`src/rtl/bf_radix2_pipe.sv`:
```
// Three-stage pipelined radix-2 FFT butterfly (DIF or DIT selected by MODE) with per-sample
// /2 scaling, output saturation, sticky overflow and valid/ready flow control under a global stall.
module bf_radix2_pipe #(
    parameter int DATA_W  = 16,
    parameter int FRAC_W  = 8,
    parameter int TW_W    = 16,
    parameter int TW_FRAC = 8,
    parameter int MODE    = 0
) (
    input  logic              clk,
    input  logic              rst,
    input  logic              in_valid,
    output logic              in_ready,
    input  logic              scale,
    input  logic [DATA_W-1:0] a_re,
    input  logic [DATA_W-1:0] a_im,
    input  logic [DATA_W-1:0] b_re,
    input  logic [DATA_W-1:0] b_im,
    input  logic [TW_W-1:0]   w_re,
    input  logic [TW_W-1:0]   w_im,
    output logic              out_valid,
    input  logic              out_ready,
    output logic [DATA_W-1:0] y0_re,
    output logic [DATA_W-1:0] y0_im,
    output logic [DATA_W-1:0] y1_re,
    output logic [DATA_W-1:0] y1_im,
    output logic              ovf
);
    localparam int EW = DATA_W + 1;
    localparam int PW = EW + TW_W + 1;
    localparam logic signed [PW-1:0] RHALF = PW'(2 ** (TW_FRAC - 1));
    localparam logic signed [PW-1:0] DMAX  = PW'(2 ** (DATA_W - 1) - 1);
    localparam logic signed [PW-1:0] EMAX  = PW'(2 ** DATA_W - 1);

    if (FRAC_W < 0 || FRAC_W >= DATA_W || TW_FRAC < 1 || TW_FRAC >= TW_W ||
        MODE < 0 || MODE > 1) begin : g_param_check
        $error("bf_radix2_pipe: unsupported parameter set");
    end

    function automatic logic signed [PW-1:0] round_tw(input logic signed [PW-1:0] p);
        return (p + RHALF) >>> TW_FRAC;
    endfunction

    function automatic logic signed [PW-1:0] clamp(input logic signed [PW-1:0] x,
                                                   input logic signed [PW-1:0] hi,
                                                   output logic hit);
        hit = 1'b1;
        if (x > hi) return hi;
        if (x < -hi - PW'(1)) return -hi - PW'(1);
        hit = 1'b0;
        return x;
    endfunction

    function automatic logic signed [PW-1:0] halve(input logic signed [PW-1:0] x,
                                                   input logic en);
        return en ? (x + PW'(1)) >>> 1 : x;
    endfunction

    function automatic logic [DATA_W-1:0] sat_out(input logic signed [PW-1:0] x,
                                                  output logic hit);
        hit = 1'b1;
        if (x > DMAX) return DMAX[DATA_W-1:0];
        if (x < -DMAX - PW'(1)) return ~DMAX[DATA_W-1:0];
        hit = 1'b0;
        return x[DATA_W-1:0];
    endfunction

    logic adv;
    logic take;
    logic v1, v2;
    logic sc1, sc2;
    logic signed [PW-1:0] q0_re, q0_im, q1_re, q1_im;
    logic q_clip;

    // Global stall: every stage holds whenever the output register is full and not taken.
    assign adv      = !out_valid || out_ready;
    assign in_ready = adv && !rst;
    assign take     = in_valid && in_ready;

    always_ff @(posedge clk) begin
        if (rst) begin
            v1  <= 1'b0;
            v2  <= 1'b0;
            sc1 <= 1'b0;
            sc2 <= 1'b0;
        end else if (adv) begin
            v1  <= take;
            v2  <= v1;
            sc1 <= scale;
            sc2 <= sc1;
        end
    end

    if (MODE == 0) begin : g_dif
        logic signed [EW-1:0]   s1_re, s1_im, d1_re, d1_im;
        logic signed [EW-1:0]   s2_re, s2_im;
        logic signed [TW_W-1:0] w1_re, w1_im;
        logic signed [PW-1:0]   m2_re, m2_im;

        always_ff @(posedge clk) begin
            if (adv) begin
                s1_re <= EW'($signed(a_re)) + EW'($signed(b_re));
                s1_im <= EW'($signed(a_im)) + EW'($signed(b_im));
                d1_re <= EW'($signed(a_re)) - EW'($signed(b_re));
                d1_im <= EW'($signed(a_im)) - EW'($signed(b_im));
                w1_re <= $signed(w_re);
                w1_im <= $signed(w_im);
                s2_re <= s1_re;
                s2_im <= s1_im;
                m2_re <= PW'(d1_re) * PW'(w1_re) - PW'(d1_im) * PW'(w1_im);
                m2_im <= PW'(d1_re) * PW'(w1_im) + PW'(d1_im) * PW'(w1_re);
            end
        end

        assign q0_re  = PW'(s2_re);
        assign q0_im  = PW'(s2_im);
        assign q1_re  = round_tw(m2_re);
        assign q1_im  = round_tw(m2_im);
        assign q_clip = 1'b0;
    end else begin : g_dit
        logic signed [DATA_W-1:0] a1_re, a1_im;
        logic signed [PW-1:0]     p1_re, p1_im;
        logic signed [PW-1:0]     bw_re, bw_im;
        logic signed [PW-1:0]     s2_re, s2_im, d2_re, d2_im;
        logic                     hit_re, hit_im;
        logic                     c2;

        // B*W is brought back to DATA_W+1 bits before the add/sub; a clip here is also an overflow.
        always_comb begin
            bw_re = clamp(round_tw(p1_re), EMAX, hit_re);
            bw_im = clamp(round_tw(p1_im), EMAX, hit_im);
        end

        always_ff @(posedge clk) begin
            if (adv) begin
                a1_re <= $signed(a_re);
                a1_im <= $signed(a_im);
                p1_re <= PW'($signed(b_re)) * PW'($signed(w_re)) -
                         PW'($signed(b_im)) * PW'($signed(w_im));
                p1_im <= PW'($signed(b_re)) * PW'($signed(w_im)) +
                         PW'($signed(b_im)) * PW'($signed(w_re));
                s2_re <= PW'(a1_re) + bw_re;
                s2_im <= PW'(a1_im) + bw_im;
                d2_re <= PW'(a1_re) - bw_re;
                d2_im <= PW'(a1_im) - bw_im;
                c2    <= hit_re || hit_im;
            end
        end

        assign q0_re  = s2_re;
        assign q0_im  = s2_im;
        assign q1_re  = d2_re;
        assign q1_im  = d2_im;
        assign q_clip = c2;
    end

    logic [DATA_W-1:0] f0_re, f0_im, f1_re, f1_im;
    logic h0_re, h0_im, h1_re, h1_im;

    always_comb begin
        f0_re = sat_out(halve(q0_re, sc2), h0_re);
        f0_im = sat_out(halve(q0_im, sc2), h0_im);
        f1_re = sat_out(halve(q1_re, sc2), h1_re);
        f1_im = sat_out(halve(q1_im, sc2), h1_im);
    end

    always_ff @(posedge clk) begin
        if (rst) begin
            out_valid <= 1'b0;
            ovf       <= 1'b0;
            y0_re     <= '0;
            y0_im     <= '0;
            y1_re     <= '0;
            y1_im     <= '0;
        end else if (adv) begin
            out_valid <= v2;
            if (v2) begin
                y0_re <= f0_re;
                y0_im <= f0_im;
                y1_re <= f1_re;
                y1_im <= f1_im;
                ovf   <= ovf || q_clip || h0_re || h0_im || h1_re || h1_im;
            end
        end
    end
endmodule
```
`config.mk`:
```
export PLATFORM = ihp-sg13g2
export DESIGN_NAME = bf_radix2_pipe
export DESIGN_NICKNAME = d
export VERILOG_FILES = /design/src/rtl/bf_radix2_pipe.sv
export SDC_FILE = /design/constraint.sdc
export NUM_CORES = 2
export LEC_CHECK = 0
export BUFFER_PORTS_ARGS = -buffer_cell sg13g2_buf_4
export CORE_ASPECT_RATIO = 1.25
export CORE_MARGIN = 30
export CORE_UTILIZATION = 55
export CTS_BUF_LIST = sg13g2_buf_16
export DETAILED_ROUTE_END_ITERATION = 10
export PLACE_DENSITY = 0.7
export SLEW_MARGIN = 20
export SYNTH_ARGS = -nofsm -noshare
export SYNTH_HDL_FRONTEND = slang
export SYNTH_SLANG_ARGS = --single-unit
```
`constraint.sdc`:
```
create_clock -name clk -period 6.2 [get_ports clk]
set_clock_uncertainty 0.2 [all_clocks]
set_input_delay 0.31 -clock clk [delete_from_list [all_inputs] [get_ports clk]]
set_output_delay 0.31 -clock clk [all_outputs]
set_load 0.05 [all_outputs]
```
-- Yosys cells after proc, flatten, opt, wreduce, memory -nomap -nowiden
Index checks and enable logic that the tools add are counted.
- add/subtract/negate cells: 12
- multiply operators: 4
- div/mod/pow operators: 0
- magnitude comparators: 8
- equal/unequal tests: 0
- shift operators: 0
- multiplexer cells: 40
- bitwise gates (word level): 0
- reduce and logical (&&, ||, !) cells: 10
- operator list (cell ; count):
    $mux 16 ; 16
    $gt 34x16->1 const B ; 4
    $lt 34x16->1 const B ; 4
    $mux 34 ; 4
    $mul 17x16->33 ; 4
    $add 34x9->34 const B ; 2
    $add 26x2->27 const B ; 2
    $add 17x2->18 const B ; 2
    $add 16x16->17 ; 2
    $add 33x33->34 ; 1
    $sub 16x16->17 ; 2
    $sub 33x33->34 ; 1
    $mux 1 ; 20
    $logic_or 1x1->1 ; 5
    $logic_and 1x1->1 ; 2
    $logic_not 1->1 ; 2
    $reduce_and 2->1 ; 1
- register bits: 272
- latch bits: 0
- bits in writable memories: 0
- ROM bits: 0
- word-level logic and storage cells: 94
- memories: 0

-- Logic depth before layout (Yosys ltp)
- depth after elaboration: 11
- mapped depth: 53
- mapped depth without buffers: 38

-- Worst setup path after synthesis
Ideal clock, no wire load.
- path kind: flip-flop to flip-flop
- start point: register g_dif.d1_im[5]
- end point: register g_dif.m2_im[33]
- library setup time: 0.121 ns
- arrival time: 5.316 ns
- required time: 5.879 ns
- slack: 0.563 ns
- cell stages (with the launch flop): 50
- path buffers: 11
- period minus slack after synthesis: 5.637 ns
- path through: dfrbpq_1 > buf_4 > nand2_1 > xor2_1 > xor2_1 > buf_2 > xnor2_1 > xor2_1 > mux2_1 > buf_2 > and4_1 > buf_2 > or3_1 > buf_2 > and3_1 > buf_1 > nor4_1 > or4_1 > (+14 left out) > nor2_2 > o21ai_1 > buf_4 > o21ai_1 > a221oi_1 > o21ai_1 > buf_4 > a21o_1 > nand4_1 > a221oi_1 > buf_4 > o21ai_1 > a21oi_2 > nand2_1 > a21oi_1 > o21ai_1 > xnor2_1 > a21oi_2
- cells in the longest elaborated chain, start to end: 2
- RTL lines (item ; line ; source):
    start, declared ; 95 ; logic signed [EW-1:0] s1_re, s1_im, d1_re, d1_im;
    start signal, assigned ; 105 ; d1_im <= EW'($signed(a_im)) - EW'($signed(b_im));
    $mul 17x16->33 ; 111 ; m2_im <= PW'(d1_re) * PW'(w1_im) + PW'(d1_im) * PW'(w1_re);
    $add 33x33->34 ; 111 ;
    end signal, assigned ; 111 ;
    end, declared ; 98 ; logic signed [PW-1:0] m2_re, m2_im;
No other way between the ends.
A chain may end at the register's enable or synchronous reset.

-- Worst setup path in the final report
- start point: register g_dif.d1_im[4]
- end point: register g_dif.m2_im[33]
The elaborated chain is that of the path after synthesis.

==> results.sh <==
export IMPL_status="complete, but fails checks"
export IMPL_violations="max-fanout violations"
export IMPL_cts_tree="built"
export IMPL_maxSlewHeadroom_pct=76.1
export IMPL_grt_pass1_vias=77900
export IMPL_synth_area_leaders="xnor2_1 21%, nand2_1 11%, dfrbpq_1 9.3%"
export IMPL_period_share_pct=99.2
export IMPL_hp_class="in2reg"
export IMPL_grt_max_degree=9
export IMPL_synth_area_leader_cell="xnor2_1"
export IMPL_ant_nets=0
export IMPL_ys_flop_type="dfrbpq_1"
export IMPL_path_class="reg2reg"
export IMPL_drtIter0Drc=7593
export IMPL_route_detailed_drc=0
export IMPL_wl_per_cell_um=27.4
export IMPL_yosysUniqueCellTypes=41
export IMPL_synthMuxAreaShare_pct=1.15
export IMPL_coreArea_um2=244000
export IMPL_clk_pin_slew_ns=0.03
export IMPL_antenna_found_initial=5
export IMPL_hold_ws_ns=0.0856
export IMPL_routed_wl_um=378000
export IMPL_area_growth_pct=9.38
export IMPL_setup_viol=0
export IMPL_avgSynthCellArea_um2=10.8
export IMPL_syn_inst=12500
export IMPL_crit_required_ns=6.17
export IMPL_max_cap_viol_count=0
export IMPL_die_h_um=613
export IMPL_synth_compound_area_share_pct=20.9
export IMPL_rows=146
export IMPL_post_drt_via_cell_ratio=6.36
export IMPL_gr_total_overflow=0
export IMPL_die_w_um=503
export IMPL_worstPathArrival_ns=6.12
export IMPL_cts_sink_count=256
export IMPL_path_common_cell="o21ai_1"
export IMPL_htreeDepth=3
export IMPL_grtUsageTotal_pct=15.2
export IMPL_drive_above_1_share_pct=5.25
export IMPL_ys_seq_elements=256
export IMPL_grt_pass1_wl_um=556000
export IMPL_rsz0062_at_grt="yes"
export IMPL_synth_xor_xnor_area_share_pct=27.7
export IMPL_cpPeakStageDelay_ns=0.23
export IMPL_endpoint_kind="register"
export IMPL_cts_buffer_depth=3
export IMPL_yosys_area_share_simple_pct=29.6
export IMPL_cts_root_buffer="buf_16"
export IMPL_reg2regPathDepth=49
export IMPL_yosys_warnings=1
export IMPL_min_path_cells=4
export IMPL_fmax_mhz=163
export IMPL_start_util_pct=55.2
export IMPL_critPathMaxFanout=5
export IMPL_dr_pass1_iters=5
export IMPL_post_dp_hpwl_um=322000
export IMPL_die_area_um2=308000
export IMPL_hold_viol_final=0
export IMPL_cts_buffers=42
export IMPL_maxSlewViolCount=0
export IMPL_tns_ns=0
export IMPL_tapCellCount=0
export IMPL_utilization_pct=60.4
export IMPL_nFillCells=14200
export IMPL_nets=13900
export IMPL_io_buffers=167
export IMPL_drv_fanout=1
export IMPL_period_minus_slack_ns=6.15
export IMPL_via_count=87800
export IMPL_tightest_slew_ns=0.598
export IMPL_critPathLaunchType="register"
export IMPL_pin_count=168
export IMPL_place_congestion=0.575
export IMPL_crit_slowest_cell="dfrbpq_2"
export IMPL_ys_seq_area_share_pct=9.31
export IMPL_synth_area_um2=135000
export IMPL_synth_comb_area_leader="simple AND/OR/NAND/NOR gates"
export IMPL_worstSkewPairLatency_ns=0.31
export IMPL_synth_top_area_share_pct=20.9
-- through the flow --
stage          instance area (um^2)  std cells  worst slack, ns
2_1_floorplan                137000      12800            0.563
3_3_place_gp                 142000      13500           -0.175
3_5_place_dp                 142000      13500           -0.236
4_1_cts                      146000      13700           0.0177
5_1_grt                      147000      13800           -0.419
6_report                     147000      13800           0.0492
-- final cells by class --
| type | count | area (um^2) | share of cell area [%] |
|---|---|---|---|
| tie | 256 | 1860 | 1.26 |
| antenna | 2 | 10.9 | 0.00738 |
| clock inverter | 4 | 29.0 | 0.0197 |
| inverter | 386 | 2110 | 1.43 |
| multi-input combinational | 10500 | 107000 | 72.7 |
| sequential | 256 | 12600 | 8.53 |
| timing repair buffer | 2394 | 21400 | 14.5 |
| clock buffer | 49 | 2220 | 1.51 |
-- final timing paths --
path / start / to / slack, ns
setup / recovery: g_dif.d1_im[4] / g_dif.m2_im[33] / 0.05
hold / removal: b_re[15] / g_dif.s1_re[16] / 0.09
setup reg to reg: g_dif.d1_im[4] / g_dif.m2_im[33] / 0.05
hold reg to reg: g_dif.s1_im[15] / g_dif.s2_im[15] / 0.09
-- cells by family after synthesis --
kind of cell              Yosys count
and+or+nand+nor                  4909
AOI/OAI and AO/OA                2887
xor gates and xnor gates         2574
buffers and inverters            1811
DFF                               256
muxes                              84
other                               1
-- synth_stat cells, types with 14 or more instances --
master and number:
a21o_1 250, a21oi_1 925, a221oi_1 107, a22oi_1 228
and2_1 328, and3_1 49, and4_1 14, buf_1 1104
buf_2 127, buf_4 77, buf_8 109, dfrbpq_1 256
inv_1 384, mux2_1 82, nand2_1 2054, nand2b_1 277
nand3_1 266, nand3b_1 50, nand4_1 99, nor2_1 1036
nor2b_1 182, nor3_1 167, nor4_1 28, o21ai_1 1367
or2_1 300, or3_1 28, xnor2_1 1938, xor2_1 636
-- layer usage --
layer	vias to the layer above	routed length (um)	track usage, %
Metal2	39500	176000	37.6
Metal3	5283	144000	21.0
Metal5	-	2420	0.194
Metal1	42900	-	-
Metal4	165	55000	3.60
-- sequential cells by signal, summed over array words and instances (netlist names), 16 cells and up --
name / count
y1_im: 16
g_dif.s1_im: 17
g_dif.d1_re: 16
y0_re: 16
y0_im: 16
g_dif.m2_re: 27
g_dif.s2_re: 17
g_dif.s2_im: 17
g_dif.w1_im: 16
g_dif.d1_im: 16
g_dif.s1_re: 17
g_dif.m2_im: 27
g_dif.w1_re: 16
y1_re: 16
-- critical path, delay by kind of cell (launching register included) --
kind	cells	cell delay (ns)
flops	1	0.23
compound gates	22	2.35
simple gates	11	1.26
buf+inv	12	1.28
xor+xnor	4	0.65
-- layout by cell type (no fill, tap or decap), types with 6 or more instances in the layout --
cell type      synthesis  routed
nand2_1             2054    2045
xnor2_1             1938    1938
buf_1               1104    1781
o21ai_1             1367    1367
nor2_1              1036    1028
a21oi_1              925     900
xor2_1               636     636
inv_1                384     383
and2_1               328     325
or2_1                300     300
nand2b_1             277     275
nand3_1              266     266
tiehi                  1     256
buf_2                127     252
a21o_1               250     249
dfrbpq_1             256     234
a22oi_1              228     228
buf_4                 77     222
nor2b_1              182     180
nor3_1               167     161
a221oi_1             107     107
nand4_1               99      99
mux2_1                82      82
buf_8                109      74
dlygate4sd3_1          0      59
buf_16                 8      55
nand3b_1              50      50
and3_1                49      47
a21oi_2                9      34
or3_1                 28      28
nor4_1                28      26
dfrbpq_2               0      22
nand2_2                9      18
and4_1                14      14
nor3_2                 6      12
nor2_2                 3      11
or4_1                 10      10
inv_2                  2       6
-- what timing repair did --
action	CTS	global route
hold endpoints to repair	53	1
resized for setup	15	199
setup endpoints to repair	5	18
pin swaps	18	210
hold buffers	58	1
setup buffers	40	129
Power is left out: the tool's default activity adds up to more than one toggle a clock period on the data nets, which glitch-free logic cannot reach.
